$ cat src/rtl/branch_resolve_unit_if.sv
// Fetch/execute/predictor-side bus of the branch resolve unit.
// The master drives fetch and execute requests; the slave (the unit) returns
// queue status, the flush/redirect pulse, predictor training and statistics.
interface branch_resolve_unit_if #(
    parameter int IDX_W = 4,
    parameter int CNT_W = 16
);
    logic             F_PUSH;
    logic [IDX_W-1:0] F_INDEX;
    logic [31:0]      F_PC;
    logic             F_PRED;
    logic             EX_VALID;
    logic             EX_TAKEN;
    logic [31:0]      EX_TARGET;
    logic             FULL;
    logic             EMPTY;
    logic             MISPREDICT;
    logic [31:0]      REDIRECT_PC;
    logic             UPD_ENABLE;
    logic [IDX_W-1:0] UPD_INDEX;
    logic             UPD_OUTCOME;
    logic [CNT_W-1:0] BR_COUNT;
    logic [CNT_W-1:0] MISS_COUNT;

    modport master (
        output F_PUSH, F_INDEX, F_PC, F_PRED, EX_VALID, EX_TAKEN, EX_TARGET,
        input  FULL, EMPTY, MISPREDICT, REDIRECT_PC, UPD_ENABLE, UPD_INDEX,
               UPD_OUTCOME, BR_COUNT, MISS_COUNT
    );

    modport slave (
        input  F_PUSH, F_INDEX, F_PC, F_PRED, EX_VALID, EX_TAKEN, EX_TARGET,
        output FULL, EMPTY, MISPREDICT, REDIRECT_PC, UPD_ENABLE, UPD_INDEX,
               UPD_OUTCOME, BR_COUNT, MISS_COUNT
    );
endinterface

$ cat src/rtl/branch_resolve_unit.sv
// In-order queue of in-flight predicted branches. Resolving the head entry
// trains the 2-bit predictor, flags mispredictions, flushes younger
// (wrong-path) entries and supplies the corrected fetch PC.
module branch_resolve_unit #(
    parameter int DEPTH = 4,
    parameter int IDX_W = 4,
    parameter int CNT_W = 16
) (
    input  logic                  CLOCK,
    input  logic                  INIT,
    branch_resolve_unit_if.slave  bus
);
    localparam int               PTR_W    = $clog2(DEPTH);
    localparam logic [PTR_W:0]   FULL_CNT = (PTR_W + 1)'(DEPTH);
    localparam logic [CNT_W-1:0] CNT_MAX  = '1;

    // Branch queue storage
    logic [IDX_W-1:0] idx_mem_q  [DEPTH];
    logic [31:0]      pc_mem_q   [DEPTH];
    logic             pred_mem_q [DEPTH];

    logic [PTR_W-1:0] rd_ptr_q, rd_ptr_d;
    logic [PTR_W-1:0] wr_ptr_q, wr_ptr_d;
    logic [PTR_W:0]   count_q,  count_d;

    logic             upd_enable_q,  upd_enable_d;
    logic [IDX_W-1:0] upd_index_q,   upd_index_d;
    logic             upd_outcome_q, upd_outcome_d;
    logic             mispredict_q,  mispredict_d;
    logic [31:0]      redirect_pc_q, redirect_pc_d;
    logic [CNT_W-1:0] br_count_q,    br_count_d;
    logic [CNT_W-1:0] miss_count_q,  miss_count_d;

    logic full, empty, resolve, miss, push_ok;

    // Queue status, resolve/mispredict detection and next-state computation
    always_comb begin
        // NOTE: every signal gets a default first so no path leaves one unassigned (no latch).
        full          = (count_q == FULL_CNT);
        empty         = (count_q == '0);
        resolve       = bus.EX_VALID && !empty;
        miss          = resolve && (pred_mem_q[rd_ptr_q] != bus.EX_TAKEN);
        // A full queue can still accept a push when the head leaves this cycle,
        // unless that head mispredicted (the push is then wrong-path).
        push_ok       = bus.F_PUSH && !miss && (!full || resolve);

        rd_ptr_d      = rd_ptr_q;
        wr_ptr_d      = wr_ptr_q;
        count_d       = count_q;
        upd_enable_d  = resolve;
        upd_index_d   = upd_index_q;
        upd_outcome_d = upd_outcome_q;
        mispredict_d  = miss;
        redirect_pc_d = redirect_pc_q;
        br_count_d    = br_count_q;
        miss_count_d  = miss_count_q;

        if (miss) begin
            rd_ptr_d = '0;
            wr_ptr_d = '0;
            count_d  = '0;
        end else begin
            if (resolve) rd_ptr_d = rd_ptr_q + PTR_W'(1);
            if (push_ok) wr_ptr_d = wr_ptr_q + PTR_W'(1);
            if (push_ok && !resolve)      count_d = count_q + (PTR_W + 1)'(1);
            else if (!push_ok && resolve) count_d = count_q - (PTR_W + 1)'(1);
        end

        if (resolve) begin
            upd_index_d   = idx_mem_q[rd_ptr_q];
            upd_outcome_d = bus.EX_TAKEN;
            if (br_count_q != CNT_MAX) br_count_d = br_count_q + CNT_W'(1);
        end

        if (miss) begin
            redirect_pc_d = bus.EX_TAKEN ? bus.EX_TARGET : pc_mem_q[rd_ptr_q] + 32'd4;
            if (miss_count_q != CNT_MAX) miss_count_d = miss_count_q + CNT_W'(1);
        end
    end

    // Write accepted fetch branches into the queue storage
    always_ff @(posedge CLOCK) begin
        // NOTE: storage is not reset; an entry is only read after a push has written it.
        if (!INIT && push_ok) begin
            idx_mem_q[wr_ptr_q]  <= bus.F_INDEX;
            pc_mem_q[wr_ptr_q]   <= bus.F_PC;
            pred_mem_q[wr_ptr_q] <= bus.F_PRED;
        end
    end

    // Control state and registered outputs, synchronous reset has priority
    always_ff @(posedge CLOCK) begin
        // NOTE: non-blocking assignments so every register samples pre-edge values.
        if (INIT) begin
            rd_ptr_q      <= '0;
            wr_ptr_q      <= '0;
            count_q       <= '0;
            upd_enable_q  <= 1'b0;
            upd_index_q   <= '0;
            upd_outcome_q <= 1'b0;
            mispredict_q  <= 1'b0;
            redirect_pc_q <= '0;
            br_count_q    <= '0;
            miss_count_q  <= '0;
        end else begin
            rd_ptr_q      <= rd_ptr_d;
            wr_ptr_q      <= wr_ptr_d;
            count_q       <= count_d;
            upd_enable_q  <= upd_enable_d;
            upd_index_q   <= upd_index_d;
            upd_outcome_q <= upd_outcome_d;
            mispredict_q  <= mispredict_d;
            redirect_pc_q <= redirect_pc_d;
            br_count_q    <= br_count_d;
            miss_count_q  <= miss_count_d;
        end
    end

    assign bus.FULL        = full;
    assign bus.EMPTY       = empty;
    assign bus.MISPREDICT  = mispredict_q;
    assign bus.REDIRECT_PC = redirect_pc_q;
    assign bus.UPD_ENABLE  = upd_enable_q;
    assign bus.UPD_INDEX   = upd_index_q;
    assign bus.UPD_OUTCOME = upd_outcome_q;
    assign bus.BR_COUNT    = br_count_q;
    assign bus.MISS_COUNT  = miss_count_q;
endmodule
$ cat src/flat_wrapper.sv
// flat-port wrapper written by rule: the top's interface ports become plain ports
module branch_resolve_unit_flat 
#(
    parameter int DEPTH = 4,
    parameter int IDX_W = 4,
    parameter int CNT_W = 16
)
  (CLOCK, INIT, bus_F_PUSH, bus_F_INDEX, bus_F_PC, bus_F_PRED, bus_EX_VALID, bus_EX_TAKEN, bus_EX_TARGET, bus_FULL, bus_EMPTY, bus_MISPREDICT, bus_REDIRECT_PC, bus_UPD_ENABLE, bus_UPD_INDEX, bus_UPD_OUTCOME, bus_BR_COUNT, bus_MISS_COUNT);
  branch_resolve_unit_if #(.IDX_W(IDX_W), .CNT_W(CNT_W)) bus_i ();
  input  logic CLOCK;
  input  logic INIT;
  input wire logic [$bits(bus_i.F_PUSH)-1:0] bus_F_PUSH;
  input wire logic [$bits(bus_i.F_INDEX)-1:0] bus_F_INDEX;
  input wire logic [$bits(bus_i.F_PC)-1:0] bus_F_PC;
  input wire logic [$bits(bus_i.F_PRED)-1:0] bus_F_PRED;
  input wire logic [$bits(bus_i.EX_VALID)-1:0] bus_EX_VALID;
  input wire logic [$bits(bus_i.EX_TAKEN)-1:0] bus_EX_TAKEN;
  input wire logic [$bits(bus_i.EX_TARGET)-1:0] bus_EX_TARGET;
  output wire logic [$bits(bus_i.FULL)-1:0] bus_FULL;
  output wire logic [$bits(bus_i.EMPTY)-1:0] bus_EMPTY;
  output wire logic [$bits(bus_i.MISPREDICT)-1:0] bus_MISPREDICT;
  output wire logic [$bits(bus_i.REDIRECT_PC)-1:0] bus_REDIRECT_PC;
  output wire logic [$bits(bus_i.UPD_ENABLE)-1:0] bus_UPD_ENABLE;
  output wire logic [$bits(bus_i.UPD_INDEX)-1:0] bus_UPD_INDEX;
  output wire logic [$bits(bus_i.UPD_OUTCOME)-1:0] bus_UPD_OUTCOME;
  output wire logic [$bits(bus_i.BR_COUNT)-1:0] bus_BR_COUNT;
  output wire logic [$bits(bus_i.MISS_COUNT)-1:0] bus_MISS_COUNT;
  assign bus_i.F_PUSH = bus_F_PUSH;
  assign bus_i.F_INDEX = bus_F_INDEX;
  assign bus_i.F_PC = bus_F_PC;
  assign bus_i.F_PRED = bus_F_PRED;
  assign bus_i.EX_VALID = bus_EX_VALID;
  assign bus_i.EX_TAKEN = bus_EX_TAKEN;
  assign bus_i.EX_TARGET = bus_EX_TARGET;
  assign bus_FULL = bus_i.FULL;
  assign bus_EMPTY = bus_i.EMPTY;
  assign bus_MISPREDICT = bus_i.MISPREDICT;
  assign bus_REDIRECT_PC = bus_i.REDIRECT_PC;
  assign bus_UPD_ENABLE = bus_i.UPD_ENABLE;
  assign bus_UPD_INDEX = bus_i.UPD_INDEX;
  assign bus_UPD_OUTCOME = bus_i.UPD_OUTCOME;
  assign bus_BR_COUNT = bus_i.BR_COUNT;
  assign bus_MISS_COUNT = bus_i.MISS_COUNT;
  branch_resolve_unit #(.DEPTH(DEPTH), .IDX_W(IDX_W), .CNT_W(CNT_W)) u_core (.CLOCK(CLOCK), .INIT(INIT), .bus(bus_i));
endmodule
$ cat config.mk
export PLATFORM = asap7
export DESIGN_NAME = branch_resolve_unit_flat
export DESIGN_NICKNAME = d
export VERILOG_FILES = /design/src/rtl/branch_resolve_unit_if.sv /design/src/rtl/branch_resolve_unit.sv /design/src/flat_wrapper.sv
export SDC_FILE = /design/constraint.sdc
export NUM_CORES = 1
export LEC_CHECK = 0
export BUFFER_PORTS_ARGS = -buffer_cell BUFx2_ASAP7_75t_R
export CAP_MARGIN = 15
export CELL_PAD_IN_SITES_DETAIL_PLACEMENT = 1
export CELL_PAD_IN_SITES_GLOBAL_PLACEMENT = 1
export CORE_MARGIN = 1
export CORE_UTILIZATION = 50
export CORNER = TC
export CTS_CLUSTER_SIZE = 24
export DETAILED_ROUTE_END_ITERATION = 8
export GPL_TIMING_DRIVEN = 1
export PLACE_DENSITY_LB_ADDON = 0.1
export SLEW_MARGIN = 15
export SYNTH_ARGS = -nofsm -noshare
export SYNTH_HDL_FRONTEND = slang
export SYNTH_SLANG_ARGS = --single-unit
export TNS_END_PERCENT = 10
$ cat constraint.sdc
# times in ps, capacitances in fF
create_clock -name CLOCK -period 965 [get_ports CLOCK]
set_input_delay 144.75 -clock CLOCK [delete_from_list [all_inputs] [get_ports CLOCK]]
set_output_delay 144.75 -clock CLOCK [all_outputs]
set_load 3 [all_outputs]
; ---- Word level (Yosys, flattened, before mapping)
; Memories as Yosys holds them, arrays and structs flattened. A register that Yosys moved wholly into a read port is not among the register bits.
; Cells that the tools add are included.
[totals]
reg_bits = 74
latchBits = 0
ramBits = 148
mem_bits_ro = 0
input_bits = 74
word_cells = 51
mem_count = 3
[op_classes]
n_addsub = 7
mul = 0
div = 0
n_lt_le_gt_ge = 0
eq_ne = 4
shifts = 0
muxes = 9
bitwise_logic = 0
n_reduce_logical = 19
[memory_table]
columns = memory, words, word_bits, read_ports, rd_ports_with_merged_regs, wr, line_no
row1 = u_core.pc_mem_q, 4, 32, 1, 1, 1, branch_resolve_unit.sv:19  ; logic [31:0] pc_mem_q [DEPTH];
row2 = u_core.idx_mem_q, 4, 4, 1, 1, 1, branch_resolve_unit.sv:18  ; logic [IDX_W-1:0] idx_mem_q [DEPTH];
row3 = u_core.pred_mem_q, 4, 1, 1, 1, 1, branch_resolve_unit.sv:20  ; logic pred_mem_q [DEPTH];
[ops]
columns = operator, n
row1 = $add A16 B1 Y16 const B, 2
row2 = $add A32 B3 Y32 const B, 1
row3 = $mux W32, 1
row4 = $ne A16 B16 Y1 const B, 2
row5 = $mux W2, 4
row6 = $logic_and A1 B1 Y1, 7
row7 = $logic_not A1 Y1, 6
row8 = $mux W3, 2
row9 = $add A2 B1 Y2 const B, 2
row10 = $reduce_and A2 Y1, 2
row11 = $add A3 B1 Y3 const B, 1
row12 = $eq A3 B3 Y1 const B, 1
row13 = $logic_not A3 Y1, 1
row14 = $sub A3 B1 Y3 const B, 1
row15 = $mux W1, 2
row16 = $reduce_bool A2 Y1, 1
row17 = $reduce_or A2 Y1, 1
row18 = $logic_or A1 B1 Y1, 1
row19 = $ne A1 B1 Y1, 1

; ---- Depth between registers and ports, before layout
; Gate-level depths: netlist (run 1).
[logic_depth]
depth_word = 11
mapped_depth = 12
ltp_nobuf = 8

; ---- Worst setup path before layout (run 1)
; No wires, ideal clock.
[synth_timing]
path_kind = input-to-reg
startpoint = input port bus_EX_VALID
endpoint = register u_core.miss_count_q[12] (netlist: u_core.bus.MISS_COUNT[12])
setup_ps = 20.3
arrival_time_ps = 396.8
setup_slack_ps = 547.8
cell_stages = 9
cell_sequence = INVx1 OR2x2 BUFx3 OR4x1 BUFx2 OR5x1 OR2x2 NAND2x1 AND3x1
[synth_via]
elab_chain_cells = 3
[synth_lines]
columns = item, line_no
row1 = start: declaration, flat_wrapper.sv:16  ; input wire logic [$bits(bus_i.EX_VALID)-1:0] bus_EX_VALID;
row2 = $logic_and A1 B1 Y1, branch_resolve_unit.sv:41  ; resolve = bus.EX_VALID && !empty;
row3 = $logic_and A1 B1 Y1, branch_resolve_unit.sv:42  ; miss = resolve && (pred_mem_q[rd_ptr_q] != bus.EX_TAKEN);
row4 = $reduce_and A2 Y1 (no line), -
row5 = end signal: assignment, branch_resolve_unit.sv:115  ; miss_count_q <= miss_count_d;
row6 = end: declaration, branch_resolve_unit.sv:32  ; logic [CNT_W-1:0] miss_count_q, miss_count_d;
; Every way passes these cells.
; A chain may end at the register's enable or synchronous reset.

==> impl_results.md, run 1 <==
* FMAX at 1282 MHz
* Seq/Total Area, Yosys at 42.57%
* Post-placement cell count at 1410
* Leak Pwr at 147.4 nW
* Crit-path max FO at 52
* TritonCTS clock tree: done
* Filler cell count at 2187
* Critical Path Sink Type: register
* RSZ-0062 raised after global routing: no
* WL final at 3239 microns
* Prevailing post-synth register cell: DFFHQNx1
* Ports at 147
* # resized after CTS at 0
* Mapped Cells at 1199
* Synth area leader: DFFHQNx1
* PortBufs at 146
* Top-area cell type share of the netlist area at 42.57%
* Gr ovfl total at 0
* Tmin final at 779.9 ps
* Final Hold Fails at 0
* Clock root buffer: BUFx4
* Fin. max-slew vios at 0
* Crit path DAT at 871 ps
* Drt wl/cell at 2.215 microns
* First-pass DRT Iterations at 4
* Setup TNS at 0 ps
* Flops & latches, synth at 228
* DIE AREA at 387.0 sq um
* Worst-margin pin slew at 242.1 ps
* # rows at 65
* Post-route ant nets at 0
* Max_cap viols at 0
* Drt drc at 0
* Setup CP Type: reg -> reg
* GRT Resource Usage Total at 9.963%
* Top cells by count, synth: DFFHQNx1 (228), AO21x1 (183), NOR2x1 (167)
* Worst Clk Skew at 6.892 ps
* Layout cell share with drive strength beyond 1 at 31.68%
* Area of the multi-input gates at 77.14 sq um
* Setup bufs post-CTS at 0
* CTS Buf Count at 28
* Vias in the first global route at 10110
* Setup crit start kind: register
* Syn Std Cell Area at 156.2 sq um
* Mean Syn Cell Area at 0.1303 sq um
* Final GP Congestion at 0.5354
* Distinct cell type count of the synthesized netlist at 40
* Top-count cell post-synth: DFFHQNx1
* Type of the worst min-delay path: reg -> reg
* VDD IR-drop max at 1.590 mV
* Initial Util at 50.55%
* Asr flop ratio synth at 0%
* Slew headroom at 24.36%
* PD cells at 7473 nW/um^2
* Diodes inserted at 0
* Clk buf depth at 3
* Outcome: completed
* Non-filler cells in the finished layout at 1462
* Synth Net Count at 1273
* Post-detail-place hpwl at 2234 microns
* Number of clock sinks at 228
* Nets at 1384
* Worst skew pair latency at 100 ps
* Register area at 66.51 sq um
* Chip width at 19.67 microns
* Synth warn at 1
* First DRT Iteration DRCs at 291
* Synth top area cells: DFFHQNx1 (43%), AO21x1 (10%), NOR2x1 (9.4%)
* CTS clk-pin slew, worst paths at 15 ps
* Routed via count at 10530
* Core area at 309.0 sq um
* Area Growth Syn to Fin at 10.17%
* CTS Hold Bufs at 0
* Critical Path RT at 1056 ps
* Vias per Instance at 7.201
* Die Y at 19.67 microns
* Period utilization at 80.82%
* CTS H-tree lvls at 1
* Pin count of the biggest net entering global routing at 67
* First-pass GRT wire length at 5067 microns
* Setup violators final at 0
==> worst paths after layout <==
check | depth (start not counted) | endpoint | from | slack, ps
setup / recovery | 10 | u_core.pc_mem_q[3][9]$_DFFE_PP_ | register | 185
hold reg to reg | 1 | u_core.bus.REDIRECT_PC[2]$_SDFFE_PP0P_ | u_core.bus.REDIRECT_PC[2]$_SDFFE_PP0P_ | 59
setup reg to reg | 10 | u_core.pc_mem_q[3][9]$_DFFE_PP_ | register | 185
hold / removal | 1 | u_core.bus.REDIRECT_PC[2]$_SDFFE_PP0P_ | u_core.bus.REDIRECT_PC[2]$_SDFFE_PP0P_ | 59
==> flip-flops by register name, indices dropped and copies added, names as in the netlist, named ones only <==
name                    count
u_core.pred_mem_q           4
u_core.bus.MISS_COUNT      16
u_core.idx_mem_q           16
u_core.pc_mem_q           128
u_core.bus.UPD_ENABLE       1
u_core.count_q              3
u_core.bus.BR_COUNT        16
u_core.bus.MISPREDICT       1
u_core.bus.UPD_OUTCOME      1
u_core.wr_ptr_q             2
u_core.bus.REDIRECT_PC     32
u_core.bus.UPD_INDEX        4
u_core.rd_ptr_q             2
==> cells by family (layout without fill, tap and decap cells) <==
| logic type | count (synthesis) | after routing | share of synthesized area (%) |
|---|---|---|---|
| compound gates | 339 | 339 | 23.49 |
| flops | 228 | 228 | 42.57 |
| xor+xnor | 31 | 31 | 3.202 |
| buf+inv | 209 | 342 | 8.038 |
| simple gates | 392 | 392 | 22.70 |
==> per-layer routing <==
metal	global-route usage (%)	wire length [microns]	part of all wire (%)	vias to the layer above
M7	0	0	0	-
M6	0	0	0	0
M5	2.144	94	2.9	0
M4	2.669	265	8.2	102
M3	19.47	1481	46	445
M2	24.25	1397	43	5750
M1	-	-	-	4231
==> cell usage in the layout, fill, tap and decap left out, types with 4 or more instances in the layout <==
cell type / count
BUFx3: 7
XOR2x2: 11
AO211x2: 8
OAI21x1: 20
AND3x1: 36
OR5x1: 4
OR2x2: 35
AND4x1: 6
OA21x2: 13
AOI211x1: 7
OA211x2: 66
INVx1: 134
BUFx2: 159
AOI21x1: 7
OR3x1: 18
AND2x2: 35
BUFx4f: 8
NOR2x1: 167
DFFHQNx1: 227
OR4x1: 7
AO222x2: 15
NAND2x1: 75
AO21x1: 183
XNOR2x2: 18
AO32x1: 8
BUFx8: 26
==> worst max-delay path, stage by stage (launching register included) <==
cell	delay, ps
DFFHQNx1	50
BUFx3	45
INVx1	109
OA211x2	98
NOR3x1	19
OR3x1	80
AND2x2	91
AND4x1	132
BUFx6f	73
NOR2x1	22
AO21x1	25
==> metrics by stage <==
step	util [%]	setup WS, ps	cell area, sq um	power (W)	hold slack (ps)
4_1_cts	55.69	180.4	172.1	0.001292	60.01
2_1_floorplan	-	547.8	156.2	0.001002	56.38
5_1_grt	55.69	143.4	172.1	0.001331	61.74
3_5_place_dp	53.38	188.4	164.9	0.001064	59.54
3_3_place_gp	53.38	201.4	164.9	0.001058	59.19
6_report	55.69	185.1	172.1	0.001286	59.17
==> area by class of cell <==
cell class	count	share of cell area [%]
multi-input cells	762	44.84
well taps	130	2.203
inverters	135	3.440
clock buffers	52	4.152
repair buffers	155	6.711
flip-flops and latches	228	38.66
==> power by group <==
group | total, W | leakage, nW | internal (W) | switching, W
Clock | 0.000232 | 9.16 | 0.000133 | 0.0000991
Combinational | 0.000499 | 86.9 | 0.000270 | 0.000229
Sequential | 0.000555 | 51.4 | 0.000474 | 0.0000806
Power figures use the tool's default switching activity.
==> run 2, diff against run 1 <==
CORE_UTILIZATION = 42   (was 50)
clock period = 690 ps   (was 965 ps; I/O delays follow)
==> impl_results.md, run 2 (synthesis gave the netlist of run 1 again) <==
* Outcome: completed
* CP max-delay cell: DFFHQNx3
* Die Y at 21.28 microns (+8.2%)
* Slowest stage delay, CP at 97 ps (-35 ps)
* Worst reg2reg endpoint: u_core.bus.REDIRECT_PC[31]$_SDFFE_PP0P_
* Crit path DAT at 642 ps (-229 ps)
* Critical Path RT at 775 ps (-281 ps)
* Crit-path max FO at 68 (+31%)
* Routed via count at 10340 (-1.8%)
* Setup crit start kind: register
* Drt drc at 0 (unchanged)
* Chip width at 21.28 microns (+8.2%)
* Post-route ant nets at 0 (unchanged)
* Critical Path Sink Type: register
* Area Growth Syn to Fin at 10.70%
* Setup CP Type: reg -> reg
* Filler cell count at 2435 (+11%)
* Worst skew pair latency at 102 ps (+2 ps)
* Reg with most FFs: u_core.pc_mem_q
* Type of the worst min-delay path: in -> reg
* Tmin final at 556.7 ps (-223.2 ps)
* Most frequent cells in the layout: DFFHQNx1 (227), AO21x1 (183), NOR2x1 (167)
* Slew headroom at 45.78% (+21 points)
* End of the critical path: u_core.bus.REDIRECT_PC[31]$_SDFFE_PP0P_
* RSZ-0062 raised after global routing: no
* CTS Hold Bufs at 0 (unchanged)
* First-pass GRT wire length at 5205 microns (+2.7%)
* Worst-margin pin slew at 173.5 ps (-68.55 ps)
* Max reg flops at 128 (unchanged)
* CTS Buf Count at 28 (unchanged)
* Core area at 368.5 sq um (+19%)
* Worst reg-to-reg setup slack at 133 ps (-52 ps)
* # rows at 71 (+9.2%)
* Leak Pwr at 149.3 nW (+1.3%)
* Number of clock sinks at 228 (unchanged)
* Register area at 66.51 sq um (unchanged)
* First DRT Iteration DRCs at 243 (-16%)
* Final GP Congestion at 0.5337 (-0.32%)
* Worst Clk Skew at 9.584 ps (+2.692 ps)
* Setup TNS at 0 ps (unchanged)
* Final setup margin at 133.3 ps (-51.78 ps)
* PD cells at 10360 nW/um^2 (+39%)
* Post-detail-place hpwl at 2291 microns (+2.6%)
* Clk buf depth at 3 (unchanged)
* Period utilization at 80.68% (-0.14 points)
* Initial Util at 42.38% (-8.2 points)
* Dpl ws at 143.3 ps (-45.02 ps)
* Max_cap viols at 0 (unchanged)
* VDD IR-drop max at 1.901 mV (+20%)
* WL final at 3350 microns (+3.4%)
* M3 Wirelength at 1508 microns (+1.8%)
* CTS clk-pin slew, worst paths at 16 ps (about the same)
* Clock root buffer: BUFx4
* Setup bufs post-CTS at 0 (unchanged)
* Setup violators final at 0 (unchanged)
* GRT Resource Usage Total at 8.788% (-1.2 points)
* Final Hold Fails at 0 (unchanged)
* Fin. max-slew vios at 0 (unchanged)
* Diodes inserted at 0 (unchanged)
* Layout cell share with drive strength beyond 1 at 31.68% (unchanged)
* PortBufs at 146 (unchanged)
* Vias in the first global route at 10000 (-1.1%)
* Worst r2r path cells at 10 (unchanged)
* Area of the multi-input gates at 77.14 sq um (unchanged)
* Ports at 147 (unchanged)
* CTS H-tree lvls at 1 (unchanged)
* Pin count of the biggest net entering global routing at 95 (+42%)
* Commonest non-fill, non-tap cell in the layout: DFFHQNx1
* M4 WL post-DR at 224 microns (-15%)
* TritonCTS clock tree: done
* Crit-path cells: BUFx6f > BUFx24 > INVx2 > AO211x2 > AOI22x1 > AND5x2 > AND4x2 > AND4x1 > XOR2x1 > AO222x2
* FMAX at 1796 MHz (+40%)
* First-pass DRT Iterations at 3 (-1)
* # resized after CTS at 0 (unchanged)
* Vias per Instance at 7.012 (-2.6%)
* DIE AREA at 453.0 sq um (+17%)
* Routed length on M2 at 1513 microns (+8.3%)
* Drt wl/cell at 2.273 microns (+2.6%)
* Gr ovfl total at 0 (unchanged)
* Nets at 1389 (+0.36%)
[run 2: changes by cell type in the layout (fill, tap and decap cells not counted), sizes merged]
cell | previous run | this run
BUF | 207 | 206
INV | 135 | 136
[run 2: final cells by class]
type,count,area share [%]
sequential,228,38.47
tap,142,2.395
multi-input combinational,762,44.62
inverter,135,3.424
clock buffer,46,3.879
timing repair buffer,160,7.168
clock inverter,1,0.04217
[run 2: how the worst min path moves through the flow]
stage	depth (start not counted)	startpoint	slack, ps	end
after floorplan	1	u_core.bus.REDIRECT_PC[2]$_SDFFE_PP0P_	56	u_core.bus.REDIRECT_PC[2]$_SDFFE_PP0P_
after global placement	1	u_core.bus.REDIRECT_PC[2]$_SDFFE_PP0P_	58	u_core.bus.REDIRECT_PC[2]$_SDFFE_PP0P_
after detailed placement	1	u_core.bus.REDIRECT_PC[2]$_SDFFE_PP0P_	58	u_core.bus.REDIRECT_PC[2]$_SDFFE_PP0P_
after CTS	2	bus_F_PC[22]	22	u_core.pc_mem_q[1][22]$_DFFE_PP_
after global routing	2	bus_F_PC[22]	20	u_core.pc_mem_q[3][22]$_DFFE_PP_
final	2	bus_F_PC[17]	28	u_core.pc_mem_q[0][17]$_DFFE_PP_
[run 2: worst max-delay path: cells and delay by family, from the launching register on]
kind                      cells  cell delay (ps)
and+or+nand+nor               3              131
buffers and inverters         3              150
xor gates and xnor gates      1               22
AOI/OAI and AO/OA             3               96
DFF                           1               97
[run 2: report_power, final]
group          switching (W)  total [W]  internal [W]
Clock               0.000139   0.000316      0.000177
Combinational       0.000321   0.000701      0.000380
Sequential          0.000111   0.000774      0.000663
[run 2: metrics by stage]
step	instances	cell area (sq um)	power [W]	utilization, %	hold WS, ps
after floorplan	1199	156.2	0.001401	-	56.38
after global placement	1426	165.7	0.001486	44.96	57.98
after detailed placement	1426	165.7	0.001489	44.96	58.24
after CTS	1473	172.5	0.001802	46.80	22.17
after global routing	1474	172.9	0.001859	46.91	19.73
final	1474	172.9	0.001791	46.91	27.94
[run 2: routing by layer]
metal  up-vias  part of all wire, %  track usage (%)
M1        4237                    -                -
M2        5621                   45            21.60
M3         379                   45            17.06
M4          97                  6.7            2.198
M5           2                  3.0            2.022
M6           0                0.090                0
M7           -                    0                0
==> run 3, diff against run 2 <==
ABC_AREA = 1   (was default)
CORE_UTILIZATION = 48   (was 42)
clock period = 582 ps   (was 690 ps; I/O delays follow)
==> impl_results.md, run 3 <==
* Setup TNS at 0 ps (unchanged)
* Distinct cell type count of the synthesized netlist at 41 (+2.5%)
* Setup bufs post-CTS at 0 (unchanged)
* Reg with most FFs: u_core.pc_mem_q
* Grt M3 use at 19.28% (+2.2 points)
* M4 usage at 2.037% (-0.16 points)
* Synth area leader: DFFHQNx1
* Clock root buffer: BUFx4
* FMAX at 2075 MHz (+16%)
* Pin count of the biggest net entering global routing at 75 (-21%)
* Worst reg-to-reg setup slack at 100 ps (-33 ps)
* Drt wl/cell at 2.253 microns (-0.86%)
* Critical Path RT at 666 ps (-109 ps)
* Flops & latches, synth at 228 (unchanged)
* Nets at 1760 (+27%)
* Setup violators final at 0 (unchanged)
* Critical Path Sink Type: register
* Layout cell share with drive strength beyond 1 at 19.39% (-12 points)
* Top-count cell post-synth: OAI21x1
* Die Y at 22.50 microns (+5.7%)
* CTS Buf Count at 29 (+3.6%)
* Initial Util at 48.69% (+6.3 points)
* Slowest stage delay, CP at 80 ps (-17 ps)
* DIE AREA at 506.3 sq um (+12%)
* Ports at 147 (unchanged)
* Mapped Cells at 1581 (+32%)
* GR Layer Usage M2 at 25.27% (+3.7 points)
* Top-area cell type share of the netlist area at 32.95% (-9.6 points)
* CTS H-tree lvls at 1 (unchanged)
* Post-detail-place hpwl at 3047 microns (+33%)
* # resized after CTS at 0 (unchanged)
* Final GP Congestion at 0.5429 (+1.7%)
* Vias per Instance at 7.051 (+0.56%)
* CTS clk-pin slew, worst paths at 16 ps (about the same)
* TritonCTS clock tree: done
* Vias in the first global route at 12430 (+24%)
* Crit path DAT at 566 ps (-75 ps)
* Type of the worst min-delay path: in -> reg
* GRT Resource Usage Total at 9.964% (+1.2 points)
* Register area at 66.54 sq um (about the same)
* Gr ovfl total at 0 (unchanged)
* CP max-delay cell: DFFHQNx2
* Number of clock sinks at 228 (unchanged)
* Synth Net Count at 1655 (+30%)
* Routed via count at 13060 (+26%)
* Filler cell count at 2861 (+17%)
* Top Usage Layer GRT: M2
* PortBufs at 146 (unchanged)
* Worst skew pair latency at 102 ps (about the same)
* Slew headroom at 32.85% (-13 points)
* Crit-path max FO at 42 (-38%)
* First-pass GRT wire length at 6565 microns (+26%)
* Asr flop ratio synth at 0% (unchanged)
* PD cells at 10910 nW/um^2 (+5.3%)
* Synth top area cells: DFFHQNx1 (33%), OAI21x1 (16%), NAND2x1 (10%)
* Area of the multi-input gates at 116.7 sq um (+51%)
* Worst-margin pin slew at 214.9 ps (+41.38 ps)
* Diodes inserted at 0 (unchanged)
* Post-route ant nets at 0 (unchanged)
* Chip width at 22.50 microns (+5.7%)
* Max_cap viols at 0 (unchanged)
* Most used cell, CP: NOR2x1
* Tmin final at 481.9 ps (-74.82 ps)
* First-pass DRT Iterations at 3 (unchanged)
* WL final at 4173 microns (+25%)
* Post-placement cell count at 1804 (+27%)
* Setup CP Type: reg -> reg
* Area Growth Syn to Fin at 6.698%
* Seq/Total Area, Yosys at 32.95% (-9.6 points)
* Leak Pwr at 176.8 nW (+18%)
* Commonest non-fill, non-tap cell in the layout: OAI21x1
* Worst Clk Skew at 7.261 ps (-2.323 ps)
* Dpl ws at 104.3 ps (-39.04 ps)
* Final setup margin at 100.1 ps (-33.18 ps)
* Most frequent cells in the layout: OAI21x1 (272), NAND2x1 (241), NOR2x1 (234)
* Core area at 414.4 sq um (+12%)
* Max reg flops at 128 (unchanged)
* Prevailing post-synth register cell: DFFHQNx1
* Clk buf depth at 3 (unchanged)
* Top cells by count, synth: OAI21x1 (272), NAND2x1 (241), NOR2x1 (234)
* Period utilization at 82.80% (+2.1 points)
* Final Hold Fails at 0 (unchanged)
* Setup crit start kind: register
* First DRT Iteration DRCs at 118 (-51%)
* Crit-path cells: INVx3 > BUFx6f > NOR2x1 > OAI22x1 > NOR2x1 > NAND2x1 > NOR2x1 > NAND2x2 > OR2x2 > AOI21x1 > OAI21x1
* Outcome: completed
* VDD IR-drop max at 3.574 mV (+88%)
* Synth warn at 1 (unchanged)
* Mean Syn Cell Area at 0.1276 sq um (-2.0%)
* Drt drc at 0 (unchanged)
* Fin. max-slew vios at 0 (unchanged)
* RSZ-0062 raised after global routing: no
* Syn Std Cell Area at 201.8 sq um (+29%)
* # rows at 75 (+5.6%)
* Non-filler cells in the finished layout at 1852 (+26%)
==> run 3: changes by cell type in the layout (fill, tap and decap cells not counted), sizes merged, moves of 15 or more <==
cell and delta:
OAI21 +252, NAND2 +186, AO21 -144, NAND3 +80, NOR2 +78, OA211 -65
INV +44, OAI22 +36, AOI21 +31, OR2 -25, AND3 -24, XNOR2 -17
AO222 -15, OR3 -15
==> run 3: worst max-delay path, delay by kind of cell (launching register included) <==
kind | cells | cell delay [ps]
simple gates | 6 | 172
buf+inv | 2 | 107
flops | 1 | 80
compound gates | 3 | 66
==> run 3: final cells by class <==
type,instances,area share (%)
clock buffer,46,3.054
clock inverter,1,0.04741
inverter,179,3.779
multi-input combinational,1082,54.19
sequential,228,30.91
tap,150,2.032
timing repair buffer,166,5.994
==> run 3: per-stage QoR <==
stage	area [sq um]	hold WS (ps)	util, %	total power (W)
2_1_floorplan	201.8	49.44	-	0.001882
3_3_place_gp	208.5	50.71	50.32	0.001986
3_5_place_dp	208.5	51.77	50.32	0.001999
4_1_cts	215.2	2.542	51.93	0.002364
5_1_grt	215.3	0.3171	51.95	0.002444
6_report	215.3	9.169	51.95	0.002348
==> run 3: logic make-up after synthesis <==
| logic type | share of synthesized area [%] |
|---|---|
| xor gates and xnor gates | 0.4841 |
| DFF | 32.95 |
| AOI/OAI and AO/OA | 24.90 |
| buffers and inverters | 9.235 |
| and+or+nand+nor | 32.43 |
==> run 3: metal layers <==
metal  vias up  routed length [microns]
M3         412                     1905
M4         110                      251
M1        5294                        -
M6           0                        0
M5           0                      116
M7           -                        0
M2        7243                     1900
==> run 3: path summary, 6_finish.rpt <==
| kind | start | endpoint | cells after the start |
|---|---|---|---|
| worst max-delay path | register | u_core.bus.REDIRECT_PC[19]$_SDFFE_PP0P_ | 11 |
| worst min-delay path | bus_EX_TARGET[13] | u_core.bus.REDIRECT_PC[13]$_SDFFE_PP0P_ | 3 |
| worst max register to register | register | u_core.bus.REDIRECT_PC[19]$_SDFFE_PP0P_ | 11 |
| worst min register to register | u_core.pc_mem_q[3][1]$_DFFE_PP_ | u_core.pc_mem_q[3][1]$_DFFE_PP_ | 1 |
==> run 3: where the power goes <==
group / internal (W) / switching, W
Combinational: 0.000360 / 0.000696
Sequential: 0.000776 / 0.000141
Clock: 0.000207 / 0.000168
==> run 3: timing repair <==
action,4_1_cts,5_1_grt
hold endpoints to repair,0,1
hold buffers,0,1
setup endpoints to repair,0,0
